File: src/rtl/cpu_pkg.sv
// Shared CPU definitions: opcodes, control encodings, instruction field positions
// and the ID/EX bundle carried from decode into execute.
package cpu_pkg;

  localparam logic [3:0] OP_NOP  = 4'b0000;
  localparam logic [3:0] OP_ST   = 4'b0011;
  localparam logic [3:0] OP_ADD  = 4'b0100;
  localparam logic [3:0] OP_INC  = 4'b0101;
  localparam logic [3:0] OP_NEG  = 4'b0110;
  localparam logic [3:0] OP_SUB  = 4'b0111;
  localparam logic [3:0] OP_J    = 4'b1000;
  localparam logic [3:0] OP_BRZ  = 4'b1001;
  localparam logic [3:0] OP_JM   = 4'b1010;
  localparam logic [3:0] OP_BRN  = 4'b1011;
  localparam logic [3:0] OP_LD   = 4'b1110;
  localparam logic [3:0] OP_SVPC = 4'b1111;

  localparam logic [2:0] ALU_ADD = 3'b000;
  localparam logic [2:0] ALU_SUB = 3'b001;
  localparam logic [2:0] ALU_NEG = 3'b010;

  localparam logic [1:0] BR_NONE = 2'b00;
  localparam logic [1:0] BR_JMP  = 2'b01;
  localparam logic [1:0] BR_Z    = 2'b10;
  localparam logic [1:0] BR_N    = 2'b11;

  localparam int unsigned OPC_MSB = 31;
  localparam int unsigned OPC_LSB = 28;
  localparam int unsigned RD_MSB  = 27;
  localparam int unsigned RD_LSB  = 22;
  localparam int unsigned RS_MSB  = 21;
  localparam int unsigned RS_LSB  = 16;
  localparam int unsigned RT_MSB  = 15;
  localparam int unsigned RT_LSB  = 10;
  localparam int unsigned IMM_MSB = 21;

  typedef struct packed {
    logic [2:0] alu_op;
    logic       alu_imm;
    logic       reg_wrt;
    logic       mem_rd;
    logic       mem_wr;
    logic       mem_to_reg;
    logic [1:0] branch;
    logic       svpc;
  } ctrl_t;

  typedef struct packed {
    logic        valid;
    ctrl_t       ctrl;
    logic [5:0]  rd;
    logic [31:0] rs_data;
    logic [31:0] rt_data;
    logic [31:0] imm;
  } idex_t;

  function automatic logic [31:0] sext_imm(input logic [IMM_MSB:0] v);
    return {{(31 - IMM_MSB){v[IMM_MSB]}}, v};
  endfunction

endpackage

File: src/rtl/id_stage_if.sv
// Decode-stage bus: IF/ID inputs, register-file read port and the ID/EX bundle.
interface id_stage_if #(
  parameter int unsigned PC_W = 32
);
  logic            if_valid;
  logic [31:0]     if_instr;
  logic [PC_W-1:0] if_pc;
  logic            flush;
  logic [31:0]     rf_rsout;
  logic [31:0]     rf_rtout;
  logic [5:0]      rf_rs;
  logic [5:0]      rf_rt;
  logic            stall;
  logic            ex_valid;
  logic [PC_W-1:0] ex_pc;
  logic [5:0]      ex_rd;
  logic [31:0]     ex_rs_data;
  logic [31:0]     ex_rt_data;
  logic [31:0]     ex_imm;
  logic [2:0]      ex_alu_op;
  logic            ex_alu_imm;
  logic            ex_reg_wrt;
  logic            ex_mem_rd;
  logic            ex_mem_wr;
  logic            ex_mem_to_reg;
  logic [1:0]      ex_branch;
  logic            ex_svpc;

  modport slave (
    input  if_valid, if_instr, if_pc, flush, rf_rsout, rf_rtout,
    output rf_rs, rf_rt, stall, ex_valid, ex_pc, ex_rd, ex_rs_data, ex_rt_data, ex_imm,
    output ex_alu_op, ex_alu_imm, ex_reg_wrt, ex_mem_rd, ex_mem_wr, ex_mem_to_reg,
    output ex_branch, ex_svpc
  );

  modport master (
    output if_valid, if_instr, if_pc, flush, rf_rsout, rf_rtout,
    input  rf_rs, rf_rt, stall, ex_valid, ex_pc, ex_rd, ex_rs_data, ex_rt_data, ex_imm,
    input  ex_alu_op, ex_alu_imm, ex_reg_wrt, ex_mem_rd, ex_mem_wr, ex_mem_to_reg,
    input  ex_branch, ex_svpc
  );
endinterface

File: src/rtl/id_decoder.sv
// Purely combinational opcode-to-control mapping; unknown opcodes decode as NOP.
module id_decoder
  import cpu_pkg::*;
(
  input  logic [3:0] i_opcode,
  output ctrl_t      o_ctrl
);

  always_comb begin
    o_ctrl = '0;
    case (i_opcode)
      OP_SVPC: begin
        o_ctrl.reg_wrt = 1'b1;
        o_ctrl.svpc    = 1'b1;
        o_ctrl.alu_imm = 1'b1;
      end
      OP_LD: begin
        o_ctrl.reg_wrt    = 1'b1;
        o_ctrl.mem_rd     = 1'b1;
        o_ctrl.mem_to_reg = 1'b1;
      end
      OP_ST:  o_ctrl.mem_wr = 1'b1;
      OP_ADD: begin
        o_ctrl.alu_op  = ALU_ADD;
        o_ctrl.reg_wrt = 1'b1;
      end
      OP_INC: begin
        o_ctrl.alu_op  = ALU_ADD;
        o_ctrl.alu_imm = 1'b1;
        o_ctrl.reg_wrt = 1'b1;
      end
      OP_NEG: begin
        o_ctrl.alu_op  = ALU_NEG;
        o_ctrl.reg_wrt = 1'b1;
      end
      OP_SUB: begin
        o_ctrl.alu_op  = ALU_SUB;
        o_ctrl.reg_wrt = 1'b1;
      end
      OP_J:   o_ctrl.branch = BR_JMP;
      OP_BRZ: o_ctrl.branch = BR_Z;
      OP_BRN: o_ctrl.branch = BR_N;
      // Memory-indirect jump reads memory but never writes a register.
      OP_JM: begin
        o_ctrl.mem_rd = 1'b1;
        o_ctrl.branch = BR_JMP;
      end
      default: o_ctrl = '0;
    endcase
  end

endmodule

File: src/rtl/id_stage.sv
// Instruction decode plus ID/EX pipeline register, with load-use stall detection
// and bubble insertion on reset, flush, stall or an empty IF/ID slot.
module id_stage
  import cpu_pkg::*;
#(
  parameter int unsigned PC_W = 32
) (
  input logic         clk,
  input logic         rst,
  id_stage_if.slave   bus
);

  ctrl_t           w_ctrl;
  idex_t           w_next;
  logic [5:0]      w_rs;
  logic [5:0]      w_rt;
  logic            w_stall;
  logic            w_bubble;
  idex_t           r_ex;
  logic [PC_W-1:0] r_pc;

  assign w_rs = bus.if_instr[RS_MSB:RS_LSB];
  assign w_rt = bus.if_instr[RT_MSB:RT_LSB];

  id_decoder u_dec (
    .i_opcode (bus.if_instr[OPC_MSB:OPC_LSB]),
    .o_ctrl   (w_ctrl)
  );

  // Only a register-writing load in EX can leave its result late for this decode.
  assign w_stall = bus.if_valid & r_ex.valid & r_ex.ctrl.mem_rd & r_ex.ctrl.reg_wrt &
                   ((r_ex.rd == w_rs) | (r_ex.rd == w_rt));

  assign w_bubble = bus.flush | w_stall | ~bus.if_valid;

  always_comb begin
    w_next         = '0;
    w_next.valid   = 1'b1;
    w_next.ctrl    = w_ctrl;
    w_next.rd      = bus.if_instr[RD_MSB:RD_LSB];
    w_next.rs_data = bus.rf_rsout;
    w_next.rt_data = bus.rf_rtout;
    w_next.imm     = sext_imm(bus.if_instr[IMM_MSB:0]);
  end

  always_ff @(posedge clk) begin
    if (rst || w_bubble) begin
      r_ex <= '0;
      r_pc <= '0;
    end else begin
      r_ex <= w_next;
      r_pc <= bus.if_pc;
    end
  end

  assign bus.rf_rs         = w_rs;
  assign bus.rf_rt         = w_rt;
  assign bus.stall         = w_stall;
  assign bus.ex_valid      = r_ex.valid;
  assign bus.ex_pc         = r_pc;
  assign bus.ex_rd         = r_ex.rd;
  assign bus.ex_rs_data    = r_ex.rs_data;
  assign bus.ex_rt_data    = r_ex.rt_data;
  assign bus.ex_imm        = r_ex.imm;
  assign bus.ex_alu_op     = r_ex.ctrl.alu_op;
  assign bus.ex_alu_imm    = r_ex.ctrl.alu_imm;
  assign bus.ex_reg_wrt    = r_ex.ctrl.reg_wrt;
  assign bus.ex_mem_rd     = r_ex.ctrl.mem_rd;
  assign bus.ex_mem_wr     = r_ex.ctrl.mem_wr;
  assign bus.ex_mem_to_reg = r_ex.ctrl.mem_to_reg;
  assign bus.ex_branch     = r_ex.ctrl.branch;
  assign bus.ex_svpc       = r_ex.ctrl.svpc;

endmodule

File: src/flat_wrapper.sv
// flat-port wrapper written by rule: the top's interface ports become plain ports
module id_stage_flat import cpu_pkg::*;
#(
  parameter int unsigned PC_W = 32
)
  (clk, rst, bus_if_valid, bus_if_instr, bus_if_pc, bus_flush, bus_rf_rsout, bus_rf_rtout, bus_rf_rs, bus_rf_rt, bus_stall, bus_ex_valid, bus_ex_pc, bus_ex_rd, bus_ex_rs_data, bus_ex_rt_data, bus_ex_imm, bus_ex_alu_op, bus_ex_alu_imm, bus_ex_reg_wrt, bus_ex_mem_rd, bus_ex_mem_wr, bus_ex_mem_to_reg, bus_ex_branch, bus_ex_svpc);
  id_stage_if #(.PC_W(PC_W)) bus_i ();
  input logic clk;
  input logic rst;
  input wire logic [$bits(bus_i.if_valid)-1:0] bus_if_valid;
  input wire logic [$bits(bus_i.if_instr)-1:0] bus_if_instr;
  input wire logic [$bits(bus_i.if_pc)-1:0] bus_if_pc;
  input wire logic [$bits(bus_i.flush)-1:0] bus_flush;
  input wire logic [$bits(bus_i.rf_rsout)-1:0] bus_rf_rsout;
  input wire logic [$bits(bus_i.rf_rtout)-1:0] bus_rf_rtout;
  output wire logic [$bits(bus_i.rf_rs)-1:0] bus_rf_rs;
  output wire logic [$bits(bus_i.rf_rt)-1:0] bus_rf_rt;
  output wire logic [$bits(bus_i.stall)-1:0] bus_stall;
  output wire logic [$bits(bus_i.ex_valid)-1:0] bus_ex_valid;
  output wire logic [$bits(bus_i.ex_pc)-1:0] bus_ex_pc;
  output wire logic [$bits(bus_i.ex_rd)-1:0] bus_ex_rd;
  output wire logic [$bits(bus_i.ex_rs_data)-1:0] bus_ex_rs_data;
  output wire logic [$bits(bus_i.ex_rt_data)-1:0] bus_ex_rt_data;
  output wire logic [$bits(bus_i.ex_imm)-1:0] bus_ex_imm;
  output wire logic [$bits(bus_i.ex_alu_op)-1:0] bus_ex_alu_op;
  output wire logic [$bits(bus_i.ex_alu_imm)-1:0] bus_ex_alu_imm;
  output wire logic [$bits(bus_i.ex_reg_wrt)-1:0] bus_ex_reg_wrt;
  output wire logic [$bits(bus_i.ex_mem_rd)-1:0] bus_ex_mem_rd;
  output wire logic [$bits(bus_i.ex_mem_wr)-1:0] bus_ex_mem_wr;
  output wire logic [$bits(bus_i.ex_mem_to_reg)-1:0] bus_ex_mem_to_reg;
  output wire logic [$bits(bus_i.ex_branch)-1:0] bus_ex_branch;
  output wire logic [$bits(bus_i.ex_svpc)-1:0] bus_ex_svpc;
  assign bus_i.if_valid = bus_if_valid;
  assign bus_i.if_instr = bus_if_instr;
  assign bus_i.if_pc = bus_if_pc;
  assign bus_i.flush = bus_flush;
  assign bus_i.rf_rsout = bus_rf_rsout;
  assign bus_i.rf_rtout = bus_rf_rtout;
  assign bus_rf_rs = bus_i.rf_rs;
  assign bus_rf_rt = bus_i.rf_rt;
  assign bus_stall = bus_i.stall;
  assign bus_ex_valid = bus_i.ex_valid;
  assign bus_ex_pc = bus_i.ex_pc;
  assign bus_ex_rd = bus_i.ex_rd;
  assign bus_ex_rs_data = bus_i.ex_rs_data;
  assign bus_ex_rt_data = bus_i.ex_rt_data;
  assign bus_ex_imm = bus_i.ex_imm;
  assign bus_ex_alu_op = bus_i.ex_alu_op;
  assign bus_ex_alu_imm = bus_i.ex_alu_imm;
  assign bus_ex_reg_wrt = bus_i.ex_reg_wrt;
  assign bus_ex_mem_rd = bus_i.ex_mem_rd;
  assign bus_ex_mem_wr = bus_i.ex_mem_wr;
  assign bus_ex_mem_to_reg = bus_i.ex_mem_to_reg;
  assign bus_ex_branch = bus_i.ex_branch;
  assign bus_ex_svpc = bus_i.ex_svpc;
  id_stage #(.PC_W(PC_W)) u_core (.clk(clk), .rst(rst), .bus(bus_i));
endmodule
File: config.mk
export PLATFORM = asap7
export DESIGN_NAME = id_stage_flat
export DESIGN_NICKNAME = d
export VERILOG_FILES = /design/src/rtl/cpu_pkg.sv /design/src/rtl/id_stage_if.sv /design/src/rtl/id_decoder.sv /design/src/rtl/id_stage.sv /design/src/flat_wrapper.sv
export SDC_FILE = /design/constraint.sdc
export NUM_CORES = 1
export LEC_CHECK = 0
export BUFFER_PORTS_ARGS = -buffer_cell BUFx2_ASAP7_75t_R
export CORE_UTILIZATION = 49
export CORNER = TC
export DETAILED_ROUTE_END_ITERATION = 10
export GPL_ROUTABILITY_DRIVEN = 0
export PLACE_DENSITY = 0.86
export SETUP_SLACK_MARGIN = 5.0
export SLEW_MARGIN = 40
export SYNTH_ARGS = -nofsm -noshare
export SYNTH_HDL_FRONTEND = slang
export SYNTH_SLANG_ARGS = --single-unit
File: constraint.sdc
# times in ps, capacitances in fF
create_clock -name clk -period 526 [get_ports clk]
set_input_delay 105.2 -clock clk [delete_from_list [all_inputs] [get_ports clk]]
set_output_delay 105.2 -clock clk [all_outputs]
set_load 1 [all_outputs]
# Yosys cells after proc, flatten, opt, wreduce, memory -nomap -nowiden
# Index checks and enable logic that the tools add are counted.
[classes]
eq_ne = 13
muxes = 9
n_bitwise = 8
n_reduce_logical = 5
[ops]
columns = ["cell", "count"]
rows = [
  ["two-way mux 114 bit", 1],
  ["equality test 4 bit, second input constant", 6],
  ["equality test 4 x 3 -> 1 bit, second input constant", 4],
  ["equality test 6 bit", 2],
  ["two-way mux 1 bit", 6],
  ["one-hot mux 2 bit (3 select lines)", 1],
  ["OR reduction 2 bit", 3],
  ["OR reduction 6 bit", 1],
  ["AND 1 bit", 4],
  ["equality test 4 x 2 -> 1 bit, second input constant", 1],
  ["one-hot mux 2 bit (2 select lines)", 1],
  ["bitwise OR 1 bit", 3],
  ["logical OR 1 bit", 1],
  ["NOT 1 bit", 1],
]
[word_totals]
ff_bits = 136
in_bits = 132
out_inout_bits = 159
wordCells = 49

# Longest topological paths before layout
[depth]
word_depth = 8
mapped_depth = 6
ltp_nobuf = 4

# By module
# Synthesis repeated with hierarchy kept, for this count alone.
[unflattened]
hier_cells = 526
hier_area_um2 = 72.652
[modules_own_cells]
columns = ["module", "instances", "cells_each", "area_each_um2", "seq_area_each_um2"]
rows = [
  ["id_stage", 1, 509, 71.005, 39.658],
  ["id_decoder", 1, 17, 1.648, 0.000],
]

# Least setup slack after synthesis
# No wires, ideal clock.
[synth_path]
path_type = "input to output"
start = "in bus_if_instr[21]"
end = "out bus_stall"
arrival_time_ps = 261.2
required_ps = 420.8
slack_ps = 159.6
stages = 5
path_buffers = 1
cell_sequence = "XOR2x2 -> AND5x1 -> AOI22x1 -> BUFx3 -> INVx1"
[synth_via]
elab_chain_len = 3
[synth_rtl]
columns = ["item", "line", "text"]
rows = [
  ["start: declaration", "flat_wrapper.sv:11", "input wire logic [$bits(bus_i.if_instr)-1:0] bus_if_instr;"],
  ["equality test 6 bit", "id_stage.sv:32", "((r_ex.rd == w_rs) | (r_ex.rd == w_rt));"],
  ["bitwise OR 1 bit", "id_stage.sv:32", ""],
  ["AND 1 bit", "id_stage.sv:31", "assign w_stall = bus.if_valid & r_ex.valid & r_ex.ctrl.mem_rd & r_ex.ctrl.reg_wrt &"],
  ["end: declaration", "flat_wrapper.sv:18", "output wire logic [$bits(bus_i.stall)-1:0] bus_stall;"],
]
# No other way between the ends.

# Worst setup path after layout
[layout_path]
start = "reg u_core.r_ex (netlist bit u_core.bus.ex_rd[5])"
end = "out bus_stall"
[layout_via]
elab_chain_len = 3
elab_cells_between_ends = 4
classes_between = "eq/ne: 2; bitwise: 2"
[layout_rtl]
columns = ["item", "line", "text"]
rows = [
  ["start: declaration", "id_stage.sv:19", "idex_t r_ex;"],
  ["start signal: assignment", "id_stage.sv:51", "r_ex <= w_next;"],
  ["equality test 6 bit", "id_stage.sv:32", ""],
  ["bitwise OR 1 bit (*)", "id_stage.sv:32", ""],
  ["AND 1 bit (*)", "id_stage.sv:31", ""],
]
# Mark *: on every way between the ends. The rest lies on a longest branch, timed or not.

==> summary.txt <==
Status
  • Status: finished clean

Route
  • ANT nets after route: 0
  • Vias: approximately 4.9k
  • WL per Instance: ~1.8 µm
  • First-pass DRT Iterations: 4
  • Number of DRC markers in iteration 0: 90
  • Final wirelength: between 1500 and 2000 µm
  • Drc violations: 0
  • Via/cell ratio: 5.75

Final layout
  • Fraction of layout cells with a size suffix above 1: between 50% and 60%
  • Fill count: about 550
  • Register area: slightly below 40 µm²
  • Area grow syn2layout: 38.7%
  • Final nets: around 880
  • Post-layout util: 70.2%
  • N_diodes: 0
  • Multi-input logic area: around 16 µm²

STA
  • Fin. Hold Viols: 0
  • Sum of negative setup slack: 0 ps
  • Final hold slack: about 38 ps
  • Final period util: 73.2%
  • Max_slew headroom: roughly two fifths
  • Minimum clock period: between 300 and 400 ps
  • Clk_skew: roughly 4.3 ps
  • F_max: about 2.6 GHz
  • Final Setup Violations: 0
  • Fin. max-slew vios: 0
  • Worst-Margin Slew: 186 ps
  • RSZ-0062 raised after global routing: no

Clock network
  • TritonCTS clock tree: built
  • Htree depth: 4
  • Clock root cell: BUFx4
  • Post-CTS Setup Bufs: 0
  • Total CTS buffers: 17
  • Worst-Skew Late Latency: about 80 ps
  • Post-CTS sizing: 0
  • # clock sinks: about 140
  • Reg clk slew, reported paths: roughly 15 ps
  • Post-CTS Hold Fix Bufs: 0
  • Clk buf depth: 2

Power and ir drop
  • Pwr/cell area: between 7000 and 8000 nW/µm²
  • Total Power: ~730 µW
  • Worst vdd ir: ~3.5 mV
  • Leak: 0.0897 µW

Yosys
  • Share of the synthesized area in the top cell type: between 50% and 60%
  • Cell variety after synth: 20
  • Syn_area_per_cell: between 0.1 and 0.15 µm²
  • Gate Count Post-Synth: around 500
  • Seq/Total Area, Yosys: roughly three fifths
  • Synth async-reset ratio: 0%
  • Simple-gate area share of the yosys netlist: about a fifth
  • Synthesized Nets: approximately 620
  • Compound-Gate Fraction of Synth Area: 0.372%
  • Post-synth top flop: DFFHQNx1
  • Adder-cell share of the synthesized area: 0%
  • Largest family of logic cells by synthesized area: simple AND/OR/NAND/NOR gates
  • Synth top cells by count: 141 x INVx1, 135 x DFFHQNx1, 91 x AND3x1
  • Synthesized cell area: around 67 µm²
  • Post-synthesis sequential element count: approximately 140
  • Leading area contributor after synthesis: DFFHQNx1
  • Post-synthesis xor/xnor area fraction: slightly below 3%
  • Synthesis Warnings: 1
  • Synth area leaders: DFFHQNx1 59%, AND3x1 12%, INVx1 9.3%
  • Most common cell in the synthesized netlist: INVx1

GRT
  • Vias in the first global route: between 4k and 5k
  • Total GRT Usage: around a tenth
  • Gr ovfl total: 0
  • Global-route wire length before repair: about 2300 µm
  • Largest net degree at the start of global routing: between 100 and 150

Run
  • # Max-Cap Violations: 0

Floorplan
  • IO Pins: around 290
  • Die H: about 14 µm
  • Placement row count: 42
  • Initial Utilization: 50.6%
  • Core box area: around 130 µm²
  • Die ar.: approximately 190 µm²
  • Chip width: between 10 and 15 µm

Critical path
  • Worst setup EP type: primary output
  • Setup crit start kind: register
  • Worst-path maximum fanout: 3
  • Slowest CP cell: DFFHQNx1
  • Worst EP required: between 400 and 500 ps
  • Register-to-register setup slack: about 210 ps
  • Critical path cell sequence: XOR2x2 -> AND5x1 -> AOI22x1 -> INVx1 -> BUFx2
  • Slowest stage delay, CP: 65 ps
  • Crit path DAT: around 280 ps
  • Kind of critical path: register to primary output

Hold path
  • Hold crit path type: input port to register

Place
  • Port Buffers: 289
  • Detailed placement HPWL: 1210 µm
-- logic make-up (layout without fill, tap and decap cells) --
family | count (synthesis) | count (layout)
buffers and inverters | 193 | 467
AND/OR/NAND/NOR | 148 | 148
flip-flops | 135 | 135
XOR/XNOR | 12 | 12
AO/OA/AOI/OAI | 2 | 2
other | 1 | 1
-- per-layer routing --
metal,up-vias,GRT usage [%],routed length [µm]
M1,1970,-,-
M7,-,0,0
M6,0,0,0
M2,2295,17.6,467
M5,2,5.37,121
M4,136,8.75,300
M3,478,17.9,643
-- area by class of cell --
type	count	area share, %
multi-input combinational	162	17.5
clock inverter	5	0.457
tap	84	2.65
tie	1	0.0473
clock buffer	27	6.32
sequential	135	42.6
inverter	141	6.67
timing repair buffer	294	23.8
-- final timing paths --
kind | start | end | cells past startpoint
worst min-delay path | bus_rf_rtout[14] | u_core.bus.ex_rt_data[14]$_SDFF_PP0_ | 2
worst max-delay path | u_core.bus.ex_rd[5]$_SDFF_PP0_ | bus_stall | 5
worst min register to register | u_core.bus.ex_mem_rd$_SDFF_PP0_ | u_core.bus.ex_rs_data[25]$_SDFF_PP0_ | 5
worst max register to register | u_core.bus.ex_rd[5]$_SDFF_PP0_ | u_core.bus.ex_branch[1]$_SDFF_PP0_ | 5
-- critical path: cells and delay by family, from the launching register on --
kind                   cells  cell delay (ps)
AO/OA/AOI/OAI              1               18
AND/OR/NAND/NOR            1               42
flip-flops                 1               65
XOR/XNOR                   1               40
buffers and inverters      2               32
-- report_power, final --
group | total [µW] | leakage [µW] | internal [µW] | switching, µW
Clock | 357 | 0.00930 | 236 | 121
Combinational | 52.4 | 0.0505 | 31.7 | 20.6
Sequential | 317 | 0.0299 | 314 | 2.62
Total | 726 | 0.0897 | 582 | 145
-- placed cells by master, fill, tap and decap left out --
cell      count
BUFx2       289
INVx1       141
DFFHQNx1    135
AND3x1       91
AND3x2       40
BUFx10       20
XOR2x2       10
AND4x1        5
AND4x2        5
BUFx24        3
INVx3         3
BUFx4f        3
XOR2x1        2
AND5x1        2
INVx5         2
BUFx3         2
NOR2x1        1
AOI22x1       1
AND2x2        1
OA21x2        1
OR2x2         1
NAND2x1       1
AND5x2        1
TIELOx1       1
BUFx4         1
BUFx12f       1
BUFx6f        1
BUFx16f       1
-- stage by stage --
stage | instances | instance area (µm²) | setup slack, ps
6_report | 849 | 92.5 | 141
5_1_grt | 849 | 92.5 | 127
4_1_cts | 849 | 92.5 | 135
3_5_place_dp | 817 | 86.2 | 164
3_3_place_gp | 815 | 85.6 | 166
2_1_floorplan | 491 | 66.7 | 160
Note: power is estimated with default switching activity, not from simulation.
